==> src/rtl/sap_core.sv <==
// sap_core: small accumulator CPU with a FETCH / EXEC / HALT control loop.
// Optional zero flag and JZ instruction are enabled by defining SAP_CORE_ZERO_FLAG_EN.
module sap_core #(
   parameter int unsigned WIDTH      = 8,
   parameter int unsigned ADDR_WIDTH = WIDTH - 4
) (
   input  logic                  clk,
   input  logic                  rstn,
   output logic [ADDR_WIDTH-1:0] mem_addr,
   output logic                  mem_rd,
   output logic                  mem_wr,
   output logic [WIDTH-1:0]      mem_wdata,
   input  logic [WIDTH-1:0]      mem_rdata,
   input  logic                  mem_ack,
   output logic [WIDTH-1:0]      out_data,
   output logic                  out_valid,
   input  logic                  out_ready,
   output logic                  halted,
   output logic                  err
);

   typedef enum logic [1:0] {StFetch, StExec, StHalt} state_e;

   localparam logic [3:0] OpNop = 4'h0;
   localparam logic [3:0] OpLda = 4'h1;
   localparam logic [3:0] OpAdd = 4'h2;
   localparam logic [3:0] OpSub = 4'h3;
   localparam logic [3:0] OpSta = 4'h4;
   localparam logic [3:0] OpOut = 4'h5;
   localparam logic [3:0] OpJmp = 4'h6;
   localparam logic [3:0] OpLdi = 4'h7;
   localparam logic [3:0] OpJc  = 4'h8;
   localparam logic [3:0] OpJnc = 4'h9;
`ifdef SAP_CORE_ZERO_FLAG_EN
   localparam logic [3:0] OpJz  = 4'hA;
`endif
   localparam logic [3:0] OpHlt = 4'hF;

   state_e                state_q, state_d;
   logic [ADDR_WIDTH-1:0] pc_q, pc_d;
   logic [WIDTH-1:0]      a_q, a_d;
   logic [WIDTH-1:0]      b_q, b_d;
   logic [WIDTH-1:0]      ir_q, ir_d;
   logic                  carry_q, carry_d;
   logic                  err_q, err_d;
`ifdef SAP_CORE_ZERO_FLAG_EN
   logic                  z_q, z_d;
`endif

   logic [3:0]            opcode;
   logic [ADDR_WIDTH-1:0] operand;
   logic                  is_read;
   logic                  illegal;
   logic [WIDTH-1:0]      m_val;
   logic [WIDTH:0]        sum;

   assign opcode  = ir_q[WIDTH-1 -: 4];
   assign operand = ir_q[ADDR_WIDTH-1:0];
   // B holds the last memory operand; on the ack cycle the ALU takes the fresh data directly.
   assign m_val   = (state_q == StExec && mem_ack) ? mem_rdata : b_q;
   assign sum     = {1'b0, a_q} + {1'b0, m_val};

   // Instruction class decode.
   always_comb begin
      is_read = 1'b0;
      illegal = 1'b0;
      unique case (opcode)
         OpLda, OpAdd, OpSub: is_read = 1'b1;
         OpNop, OpSta, OpOut, OpJmp, OpLdi, OpJc, OpJnc, OpHlt: ;
`ifdef SAP_CORE_ZERO_FLAG_EN
         OpJz: ;
`endif
         default: illegal = 1'b1;
      endcase
   end

   // State register; synchronous reset returns to FETCH from anywhere, HALT included.
   always_ff @(posedge clk) begin
      if (!rstn) state_q <= StFetch;
      else       state_q <= state_d;
   end

   // Next-state logic; requests hold their state until ack/ready.
   always_comb begin
      state_d = state_q;
      unique case (state_q)
         StFetch: if (mem_ack) state_d = StExec;
         StExec: begin
            if (illegal || opcode == OpHlt) begin
               state_d = StHalt;
            end else if (is_read || opcode == OpSta) begin
               if (mem_ack) state_d = StFetch;
            end else if (opcode == OpOut) begin
               if (out_ready) state_d = StFetch;
            end else begin
               state_d = StFetch;
            end
         end
         default: state_d = StHalt;
      endcase
   end

   // Outputs; requests are masked while rstn is low so an aborted request cannot complete.
   always_comb begin
      mem_rd    = 1'b0;
      mem_wr    = 1'b0;
      out_valid = 1'b0;
      mem_addr  = operand;
      unique case (state_q)
         StFetch: begin
            mem_rd   = rstn;
            mem_addr = pc_q;
         end
         StExec: begin
            mem_rd    = rstn & is_read;
            mem_wr    = rstn & (opcode == OpSta);
            out_valid = rstn & (opcode == OpOut);
         end
         default: ;
      endcase
   end

   assign mem_wdata = a_q;
   assign out_data  = a_q;
   assign halted    = (state_q == StHalt);
   assign err       = err_q;

   // Datapath next-state: register updates happen only on the completing cycle.
   always_comb begin
      pc_d    = pc_q;
      a_d     = a_q;
      b_d     = b_q;
      ir_d    = ir_q;
      carry_d = carry_q;
      err_d   = err_q;
      unique case (state_q)
         StFetch: begin
            if (mem_ack) begin
               ir_d = mem_rdata;
               pc_d = pc_q + ADDR_WIDTH'(1);
            end
         end
         StExec: begin
            unique case (opcode)
               OpLda: if (mem_ack) begin
                  b_d = mem_rdata;
                  a_d = m_val;
               end
               OpAdd: if (mem_ack) begin
                  b_d     = mem_rdata;
                  a_d     = sum[WIDTH-1:0];
                  carry_d = sum[WIDTH];
               end
               OpSub: if (mem_ack) begin
                  b_d     = mem_rdata;
                  a_d     = a_q - m_val;
                  carry_d = (a_q >= m_val);
               end
               OpLdi: a_d = WIDTH'(operand);
               OpJmp: pc_d = operand;
               OpJc:  if (carry_q)  pc_d = operand;
               OpJnc: if (!carry_q) pc_d = operand;
`ifdef SAP_CORE_ZERO_FLAG_EN
               OpJz:  if (z_q) pc_d = operand;
`endif
               OpNop, OpSta, OpOut, OpHlt: ;
               default: err_d = 1'b1;
            endcase
         end
         default: ;
      endcase
   end

`ifdef SAP_CORE_ZERO_FLAG_EN
   // Zero flag follows every instruction that writes A.
   always_comb begin
      z_d = z_q;
      if (state_q == StExec && ((is_read && mem_ack) || opcode == OpLdi)) z_d = (a_d == '0);
   end

   // Zero flag register.
   always_ff @(posedge clk) begin
      if (!rstn) z_q <= 1'b0;
      else       z_q <= z_d;
   end
`endif

   // Datapath registers.
   always_ff @(posedge clk) begin
      if (!rstn) begin
         pc_q    <= '0;
         a_q     <= '0;
         b_q     <= '0;
         ir_q    <= '0;
         carry_q <= 1'b0;
         err_q   <= 1'b0;
      end else begin
         pc_q    <= pc_d;
         a_q     <= a_d;
         b_q     <= b_d;
         ir_q    <= ir_d;
         carry_q <= carry_d;
         err_q   <= err_d;
      end
   end

endmodule
==> config.mk <==
export PLATFORM = ihp-sg13g2
export DESIGN_NAME = sap_core
export DESIGN_NICKNAME = d
export VERILOG_FILES = /design/src/rtl/sap_core.sv
export SDC_FILE = /design/constraint.sdc
export NUM_CORES = 1
export LEC_CHECK = 0
export ABC_CLOCK_PERIOD_IN_PS = 2050
export BUFFER_PORTS_ARGS = -buffer_cell sg13g2_buf_4
export CORE_UTILIZATION = 60
export CTS_CLUSTER_DIAMETER = 120
export DETAILED_ROUTE_END_ITERATION = 7
export PLACE_DENSITY = 0.8
export SETUP_SLACK_MARGIN = 0.4
export SYNTH_ARGS = -nofsm -noshare
export SYNTH_HDL_FRONTEND = slang
export SYNTH_SLANG_ARGS = --single-unit
==> constraint.sdc <==
create_clock -name clk -period 2.05 [get_ports clk]
set_input_delay 0.615 -clock clk [delete_from_list [all_inputs] [get_ports clk]]
set_output_delay 0.615 -clock clk [all_outputs]
set_load 0.05 [all_outputs]
==> summary.txt, run 1 <==
Detailed routing
  • Metal4 routed WL: 1.04 mm
  • Overall routed net length: 12.4 mm
  • Detailed Routing Iterations Pass 1: 4
  • 1st-iter DRT viols: 313
  • WL Metal2: 6.20 mm
  • # DRC: 0
  • DRT antenna net count: 0
  • Via count: 3246
  • Metal3 Wirelength: 5.08 mm
  • WL per Instance: 24.7 µm
  • Vias per cell: 6.48

Setup path
  • CP dominant cell by count: nor3_1
  • CP Cell Sequence: buf_8 -> nand2b_1 -> a221oi_1 -> nor3_1 -> buf_2 -> nor3_1 -> a21o_1 -> nand2_2 -> mux2_1 -> nor4_2 -> o21ai_1
  • Critical Path Start Type: input port
  • CP max stage cell: a221oi_1
  • CP required: 2160 ps
  • Delay of the slowest critical-path stage: 220 ps
  • Setup CP Type: input port to flop
  • CP delay by family, top: simple AND/OR/NAND/NOR gates
  • Worst Path Arrival: 1920 ps
  • CP bufs+invs: 2
  • Worst-path maximum fanout: 6
  • CP Capture Type: flop

Timing
  • Pins over their fanout limit: 0
  • Worst slew margin: 86.7%
  • Final number of setup-violating endpoints: 0
  • Fin Clk Skew: 8.52 ps
  • Final setup TNS: 0 ps
  • Unrepaired setup endpoints after global routing: yes
  • Final Hold Fails: 0
  • Fin crit share: 88.6%
  • Final slew viol count: 0
  • Achievable frequency: 0.551 GHz
  • Min Tclk post-route: 1820 ps
  • Worst Tran Pin Value: 333 ps

Pwr
  • Pleak: 136 nW
  • Total power: 1.46 mW
  • Worst vdd ir: 2.37 mV
  • PwrDens: 229 nW/µm²

Yosys
  • Area leader, netlist: dfrbpq_1
  • Syn_area_per_cell: 13.2 µm²
  • Synth warn: 1
  • Most used DFF post-synth: dfrbpq_1
  • Post-synth top area share: 31.2%
  • Top post-synthesis cells by area: dfrbpq_1 31%, a21oi_1 8.1%, o21ai_1 7.9%
  • Library cells used by synthesis: 36
  • #FFs+latches synth: 32
  • Cell Area, Synth: 5020 µm²
  • Sequential fraction of the synthesis area: 31.2%
  • Post-synthesis cell count: 382

Finish
  • Fin cells: 501
  • Final Core Density: 80.8%
  • Layout Nets: 515
  • Antenna cells: 0
  • Share of cells above drive strength 1: 17.4%
  • Layout Area Growth over Synthesis: 27.5%
  • Final instance area: 6410 µm²

Clocking
  • H-tree depth: 3
  • Root buf cell: buf_4
  • Hold_buf cts: 0
  • Clk buf depth: 2
  • CTS tree: done
  • Num CTS Buffers: 9
  • Clk slew on worst S/H paths: 40 ps
  • Worst-Skew Late Latency: 230 ps
  • Clock Sinks: 32

Floorplanning
  • Row count: 23
  • # Taps: 0
  • Core box area: 7930 µm²
  • Initial core utilization: 63.4%
  • Die width: 127 µm
  • Die Y: 127 µm
  • Ports: 37
  • Die ar.: 16000 µm²

Place
  • Area after DPL: 5800 µm²
  • DP HPWL: 9.06 mm
  • GP Congestion: 0.519
  • IO Port Bufs: 36
  • DP Cell Count: 464

GRT
  • Metal2 usage: 28.7%
  • First-pass GRT wire length: 19.2 mm
  • Vias in the first global route: 3016
  • GR Overflow Total: 0
  • Busiest grt layer: Metal2
  • Largest net degree at the start of global routing: 9
  • GR Layer Usage Metal4: 0.386%
  • GR Metal3 Demand/Resource: 15.6%
  • Initial antenna violation count: 0
  • GRT Overall Usage: 10.8%

Job
  • Max Cap Viol: 0

Run status
  • Outcome: finished, final reports clean

Worst hold path
  • Min-delay worst type: flop to flop
## cell families (layout without fill, tap and decap cells)
group           Yosys count  count (layout)  synth area share [%]
simple gates            155             155                  26.5
compound gates          126             126                  25.7
buf+inv                  39             127                  7.15
flops                    32              32                  31.2
xor+xnor                 16              16                  4.62
mux                      13              13                  4.73
other cells               1              32                 0.144
## through the flow
stage	setup slack (ps)	hold slack, ps
6_report	234	295
2_1_floorplan	171	284
3_3_place_gp	26.4	284
3_5_place_dp	-23.2	287
4_1_cts	284	300
5_1_grt	144	325
## path summary, 6_finish.rpt
path | start | to | slack (ps) | depth (start not counted)
hold reg to reg | err | err | 290 | 2
setup / recovery | mem_rdata[1] | mem_wdata[6] | 230 | 11
setup reg to reg | mem_wdata[2] | mem_wdata[6] | 340 | 10
hold / removal | err | err | 290 | 2
## worst register-to-register path: cells and delay by family, from the launching register on
kind / cells / stage delay, ps
AND/OR/NAND/NOR: 4 / 510
AO/OA/AOI/OAI: 3 / 490
buffers and inverters: 2 / 190
multiplexers: 1 / 150
flip-flops: 1 / 240
## synthesized netlist by cell type (2+ instances only)
library cell,instances
a21oi_1,45
o21ai_1,44
nand2_1,38
nor2_1,36
dfrbpq_1,32
buf_1,24
nand3_1,17
a221oi_1,16
and2_1,13
mux2_1,12
nand2b_1,12
a22oi_1,11
nor2b_1,11
nor3_1,11
inv_1,10
xnor2_1,10
a21o_1,8
xor2_1,6
and3_1,4
buf_16,2
nand2_2,2
nor4_1,2
or2_1,2
or3_1,2
## registers in the layout (all words and copies together) (netlist names)
signal     cells
ir_q           8
pc_q           4
mem_wdata      8
state_q        2
carry_q        1
err            1
b_q            8
## layer usage
metal	vias up	part of all wire [%]
Metal5	-	0.32
Metal1	1587	-
Metal4	7	8.4
Metal2	1453	50
Metal3	199	41
## what timing repair did
action,in CTS,in global routing
setup endpoints to repair,11,15
gates resized for setup,21,15
setup buffers,16,12
cloned,0,0
pin swaps,19,15
## where the power goes
| part | internal, mW | total, mW | switching [mW] |
|---|---|---|---|
| clock network | 0.161 | 0.322 | 0.161 |
| logic | 0.114 | 0.261 | 0.146 |
| registers | 0.867 | 0.882 | 0.0153 |
## final cells by class
cell class                      count  area, µm²
Multi-Input combinational cell    310       3170
Sequential cell                    32       1570
Fill cell                         359       1520
Timing Repair Buffer              107       1240
Tie cell                           32        232
Clock buffer                        9        131
Inverter                           11       61.7
## cell usage in the layout (no fill, tap or decap), types with 3 or more instances in the layout
| cell | synthesis | final |
|---|---|---|
| dfrbpq_1 | 32 | 29 |
| buf_16 | 2 | 3 |
| a21o_1 | 8 | 7 |
| xor2_1 | 6 | 6 |
| nor2_2 | 1 | 6 |
| nand2b_1 | 12 | 12 |
| buf_2 | 1 | 8 |
| o21ai_1 | 44 | 44 |
| nor2_1 | 36 | 31 |
| dfrbpq_2 | 0 | 3 |
| mux2_1 | 12 | 12 |
| a21oi_2 | 1 | 6 |
| a221oi_1 | 16 | 16 |
| nand3_1 | 17 | 17 |
| and2_1 | 13 | 12 |
| nor2b_2 | 0 | 3 |
| tiehi | 1 | 32 |
| inv_1 | 10 | 10 |
| a21oi_1 | 45 | 40 |
| xnor2_1 | 10 | 10 |
| a22oi_1 | 11 | 11 |
| nor3_1 | 11 | 10 |
| buf_1 | 24 | 59 |
| nand2_1 | 38 | 37 |
| buf_8 | 1 | 7 |
| buf_4 | 0 | 39 |
| and3_1 | 4 | 4 |
| nor2b_1 | 11 | 8 |
| nand2_2 | 2 | 3 |
(Power assumes the default switching activity.)
==> inputs of run 2 (changes only) <==
Settings changed: CORE_UTILIZATION 60 to 40, PLACE_DENSITY 0.8 to 0.56.
==> run 2 against run 1 <==
Compared with the run above:
- total power barely moved
- combinational power decreased by 3%
- highest routed layer is now Metal4
- setup slack lost 9.2 ps
- clock-buffer cell count stayed put
- critical path depth unchanged
- worst hold slack worse by 2.4 ps
- routed wire length is 0.27% higher
- sequential power about the same
- largest cell class unchanged
==> summary.txt, run 2 (synthesized netlist as in run 1, its figures left out) <==
Clocking
  • Clock Sinks: 32 (unchanged)
  • Clk slew on worst S/H paths: 40 ps (about the same)
  • CTS tree: done
  • Num CTS Buffers: 9 (unchanged)
  • Worst-Skew Late Latency: 230 ps (about the same)
  • Clk buf depth: 2 (unchanged)
  • Root buf cell: buf_4
  • H-tree depth: 3 (unchanged)
  • Hold_buf cts: 0 (unchanged)

Finish
  • Final instance area: 6440 µm² (+0.51%)
  • Final Core Density: 52.7% (-28 points)
  • Most frequent cells in the layout: 75 x buf_1, 44 x o21ai_1, 41 x a21oi_1
  • Fin cells: 514 (+2.6%)
  • Layout Nets: 528 (+2.5%)
  • Antenna cells: 0 (unchanged)
  • Layout Area Growth over Synthesis: 28.2%
  • Most common cell after layout, fill and taps aside: buf_1
  • Share of cells above drive strength 1: 17.9% (+0.53 points)

Pwr
  • Reg power frac: 60.3% (about the same)
  • Worst vdd ir: 2.31 mV (-2.7%)
  • Sw frac: 22.4% (+0.37 points)
  • PwrDens: 228 nW/µm² (-0.45%)
  • Share of total power in the clock network: 22.5% (+0.5 points)
  • Pleak: 387 nW (+190%)
  • Cell Int Power: 1.14 mW (-0.43%)
  • Combinational Power Share: 17.2% (-0.6 points)
  • Net switching power: 0.328 mW (+1.7%)
  • Total power: 1.47 mW (about the same)

GRT
  • Initial antenna violation count: 0 (unchanged)
  • Vias in the first global route: 3011 (-0.17%)
  • GR Overflow Total: 0 (unchanged)
  • GRT Overall Usage: 8.04% (-2.7 points)
  • First-pass GRT wire length: 19.4 mm (+1.0%)
  • Largest net degree at the start of global routing: 9 (unchanged)

Detailed routing
  • Detailed Routing Iterations Pass 1: 4 (unchanged)
  • WL Metal2: 6.25 mm (+0.71%)
  • Vias per cell: 6.05 (-6.6%)
  • 1st-iter DRT viols: 239 (-24%)
  • Metal4 routed WL: 664 µm (-36%)
  • Via count: 3109 (-4.2%)
  • DRT antenna net count: 0 (unchanged)
  • WL per Instance: 24.1 µm (-2.3%)
  • Overall routed net length: 12.4 mm (+0.27%)
  • # DRC: 0 (unchanged)
  • Metal3 Wirelength: 5.49 mm (+8.0%)

Floorplanning
  • # Taps: 0 (unchanged)
  • Die Y: 147 µm (+16%)
  • Initial core utilization: 41.2% (-22 points)
  • Row count: 29 (+26%)
  • Ports: 37 (unchanged)
  • Core box area: 12200 µm² (+54%)
  • Die width: 147 µm (+16%)
  • Die ar.: 21600 µm² (+35%)

Job
  • Max Cap Viol: 0 (unchanged)

Timing
  • Fin Clk Skew: 8.44 ps (-0.0778 ps)
  • Pins over their fanout limit: 0 (unchanged)
  • Final slew viol count: 0 (unchanged)
  • Achievable frequency: 0.548 GHz (-0.50%)
  • Unrepaired setup endpoints after global routing: yes
  • Final Hold Fails: 0 (unchanged)
  • Hold_ws: 293 ps (-2.38 ps)
  • Fin crit share: 89.0% (+0.45 points)
  • Min Tclk post-route: 1830 ps (+9.20 ps)
  • Worst slew margin: 86.4% (-0.30 points)
  • Final worst slack: 225 ps (-9.20 ps)
  • Worst Tran Pin Value: 340 ps (+7.46 ps)
  • Final setup TNS: 0 ps (unchanged)
  • Final number of setup-violating endpoints: 0 (unchanged)

Place
  • Pre-CTS setup slack: -61.0 ps (-37.9 ps)
  • GP Congestion: 0.489 (-5.7%)
  • DP Cell Count: 472 (+1.7%)
  • Area after DPL: 5860 µm² (+1.0%)
  • IO Port Bufs: 36 (unchanged)
  • DP HPWL: 9.42 mm (+3.9%)

Setup path
  • Critical path startpoint: mem_rdata[0]
  • Reg2Reg Launch Point: mem_wdata[1]
  • CP required: 2150 ps (about the same)
  • Worst-path maximum fanout: 3 (-3)
  • Setup CP Type: input port to flop
  • CP Capture Type: flop
  • Critical Path Start Type: input port
  • Worst Path Arrival: 1920 ps (about the same)

Run status
  • Outcome: finished, final reports clean

Worst hold path
  • Min-delay worst type: flop to flop
  • HP Start: err
[run 2: metal layers]
metal   vias to the layer above  global-route usage, %  part of all wire [%]
Metal5                        -                      0                     0
Metal4                        0                  0.256                   5.4
Metal3                       98                   12.2                    44
Metal2                     1403                   20.7                    50
Metal1                     1608                      -                     -
[run 2: layout make-up]
cell class,instances,area [µm²]
inverter,11,61.7
tie,32,232
sequential,32,1580
timing repair buffer,120,1240
multi-input combinational,310,3200
clock buffer,9,131
fill,755,5770
[run 2: worst max-delay path, stage by stage]
cell	delay, ps
buf_8	50
nor2b_2	100
a221oi_1	80
buf_2	110
o21ai_1	150
nand3_1	200
a21o_2	200
nand2_2	60
mux2_1	160
nand2b_1	80
a221oi_1	120
[run 2: final timing paths]
kind                  end  slack [ps]  cells after the start
max          mem_wdata[7]         220                     11
min                   err         290                      2
max reg2reg  mem_wdata[7]         310                     11
min reg2reg           err         290                      2
[run 2: power by group through the flow]
stage	Sequential, mW	Combinational (mW)	Clock (mW)
floorplan	0.887	0.152	0
global placement	0.891	0.223	0
detailed placement	0.891	0.224	0
CTS	0.882	0.241	0.341
global route	0.884	0.276	0.375
finish	0.883	0.252	0.330
[run 2: what timing repair did]
action                     4_1_cts  5_1_grt
resized for setup               24       17
pin swaps                       17       17
setup buffers                   24        9
hold endpoints to repair         0        0
setup endpoints to repair       13       15
==> inputs of run 3 (changes only) <==
Settings changed: BUFFER_PORTS_ARGS -buffer_cell sg13g2_buf_4 to -buffer_cell sg13g2_buf_2, PLACE_DENSITY 0.56 to default, PLACE_DENSITY_LB_ADDON from default to 0.1.
==> run 3 against run 2 <==
Compared with the run above:
- critical endpoint is now carry_q
- maximum frequency down 0.93%
- register-to-register slack about the same
- clock power about the same
- critical path depth unchanged
- clock skew down 0.80 ps
- non-clock buffer count up 16
- global-route usage down 0.19 points
- sequential share of layout area about the same
- core utilization down 0.10 points
- combinational power up 2%
- routed wire length up 0.89%
- total power about the same
==> summary.txt, run 3 (synthesized netlist as in run 1, its figures left out) <==
GRT
  • First-pass GRT wire length: 19.3 mm (-0.22%)
  • Vias in the first global route: 3037 (+0.86%)
  • GRT Overall Usage: 7.85% (-0.19 points)
  • Initial antenna violation count: 0 (unchanged)
  • GR Overflow Total: 0 (unchanged)
  • Largest net degree at the start of global routing: 9 (unchanged)

Timing
  • Final Hold Fails: 0 (unchanged)
  • Pins over their fanout limit: 0 (unchanged)
  • Hold_ws: 298 ps (+5.78 ps)
  • Final slew viol count: 0 (unchanged)
  • Fin crit share: 89.9% (+0.84 points)
  • Worst Tran Pin Value: 379 ps (+39.4 ps)
  • Min Tclk post-route: 1840 ps (+17.2 ps)
  • Final number of setup-violating endpoints: 0 (unchanged)
  • Fin Clk Skew: 7.64 ps (-0.801 ps)
  • Worst slew margin: 84.9% (-1.6 points)
  • Final setup TNS: 0 ps (unchanged)
  • Achievable frequency: 0.543 GHz (-0.93%)
  • Unrepaired setup endpoints after global routing: yes

Setup path
  • Reg2reg setup slack: 300 ps (about the same)
  • Critical Path Start Type: input port
  • CP required: 2160 ps (about the same)
  • WP depth: 11 (unchanged)
  • Reg-to-reg endpoint: mem_wdata[7]
  • Worst Path Arrival: 1960 ps (+40 ps)
  • CP delay by family, top: simple AND/OR/NAND/NOR gates
  • Setup CP Type: input port to flop
  • CP Capture Type: flop
  • CP max stage cell: mux2_2
  • CP Cell Sequence: buf_16 -> nand3b_1 -> buf_2 -> mux2_2 -> and2_2 -> nor4_2 -> a21o_2 -> nand2_2 -> a221oi_1 -> mux2_1 -> and2_1
  • Reg2reg path depth: 12 (+1)
  • Worst-path maximum fanout: 6 (+3)
  • Reg2Reg Launch Point: mem_wdata[1]
  • CP bufs+invs: 2 (unchanged)
  • Delay of the slowest critical-path stage: 190 ps (about the same)

Detailed routing
  • Vias per cell: 6.07 (+0.32%)
  • WL Metal2: 6.53 mm (+4.6%)
  • # DRC: 0 (unchanged)
  • 1st-iter DRT viols: 239 (unchanged)
  • Via count: 3216 (+3.4%)
  • Overall routed net length: 12.5 mm (+0.89%)
  • Metal4 routed WL: 656 µm (-1.2%)
  • DRT antenna net count: 0 (unchanged)
  • Top sig layer: Metal5
  • Metal3 Wirelength: 5.31 mm (-3.4%)
  • Detailed Routing Iterations Pass 1: 5 (+1)
  • WL per Instance: 23.6 µm (-2.2%)

Pwr
  • Net switching power: 0.328 mW (about the same)
  • Reg power frac: 60.2% (about the same)
  • Worst vdd ir: 3.32 mV (+44%)
  • Share of total power in the clock network: 22.3% (-0.2 points)
  • Combinational Power Share: 17.4% (+0.2 points)
  • Cell Int Power: 1.14 mW (about the same)
  • Pleak: 387 nW (-0.10%)
  • PwrDens: 228 nW/µm² (+0.22%)
  • Sw frac: 22.4% (-0.026 points)

Finish
  • Layout Area Growth over Synthesis: 27.9%
  • Most common cell after layout, fill and taps aside: buf_1
  • Antenna cells: 0 (unchanged)
  • Share of cells above drive strength 1: 17.7% (-0.16 points)
  • Most frequent cells in the layout: 89 x buf_1, 44 x o21ai_1, 39 x a21oi_1, 39 x buf_2, 37 x nand2_1
  • Layout Nets: 544 (+3.0%)

Place
  • DP HPWL: 9.37 mm (-0.50%)
  • GP Congestion: 0.491 (+0.51%)
  • IO Port Bufs: 36 (unchanged)

Clocking
  • Clk buf depth: 2 (unchanged)
  • Clock Sinks: 32 (unchanged)
  • CTS tree: done
  • Num CTS Buffers: 9 (unchanged)
  • Worst-Skew Late Latency: 220 ps (about the same)
  • H-tree depth: 3 (unchanged)
  • Clk slew on worst S/H paths: 40 ps (about the same)
  • Root buf cell: buf_4

Floorplanning
  • Core box area: 12200 µm² (unchanged)
  • Initial core utilization: 41.2% (unchanged)
  • Die ar.: 21600 µm² (unchanged)
  • Row count: 29 (unchanged)
  • Ports: 37 (unchanged)
  • Die Y: 147 µm (unchanged)
  • # Taps: 0 (unchanged)
  • Die width: 147 µm (unchanged)

Worst hold path
  • Min-delay worst type: flop to flop
  • HP Start: err
  • Hold depth: 2 (unchanged)
  • Hold EP: err

Run status
  • Outcome: finished, final reports clean

Job
  • Max Cap Viol: 0 (unchanged)
run 3: stage by stage:
step                      total power, mW  utilization, %  cells  setup slack, ps  instance area (µm²)
after floorplan                      1.04               -    413              171                 5270
after global placement               1.11            46.5    474            -55.2                 5680
after detailed placement             1.11            46.5    474            -52.0                 5680
after CTS                            1.45            50.4    508              248                 6150
after global routing                 1.53            52.6    530              139                 6430
final                                1.47            52.6    530              208                 6430
run 3: timing repair:
item | in CTS | in global routing
gates resized for setup | 23 | 26
hold buffers | 0 | 0
setup buffers | 25 | 22
endpoints found under the setup margin | 14 | 15
pin swaps | 20 | 29
run 3: how the worst max path moves through the flow:
stage	from	end	slack (ps)
3_5_place_dp	mem_ack	mem_wdata[7]	-50
2_1_floorplan	mem_ack	mem_wdata[7]	170
5_1_grt	mem_rdata[1]	mem_wdata[2]	140
4_1_cts	mem_ack	carry_q	250
6_report	mem_ack	carry_q	210
3_3_place_gp	mem_ack	mem_wdata[7]	-60
run 3: power by group through the flow:
stage	Sequential [mW]	Combinational, mW	Clock (mW)
after global routing	0.884	0.281	0.364
after detailed placement	0.891	0.216	0
after global placement	0.891	0.214	0
after CTS	0.881	0.235	0.337
final	0.883	0.256	0.327
after floorplan	0.887	0.152	0
run 3: layout make-up:
type | instances | area (µm²)
tie | 32 | 232
clock buffer | 9 | 131
timing repair buffer | 136 | 1220
sequential | 32 | 1580
fill | 747 | 5780
multi-input combinational | 310 | 3200
inverter | 11 | 61.7
run 3: layer usage:
layer	vias up	track usage [%]
Metal4	2	0.128
Metal2	1449	20.4
Metal1	1639	-
Metal3	126	11.9
Metal5	-	0
run 3: worst min-delay path: stages (launching register included):
cell,delay (ps)
dfrbpq_1,180
a21oi_1,50
nor2_1,40
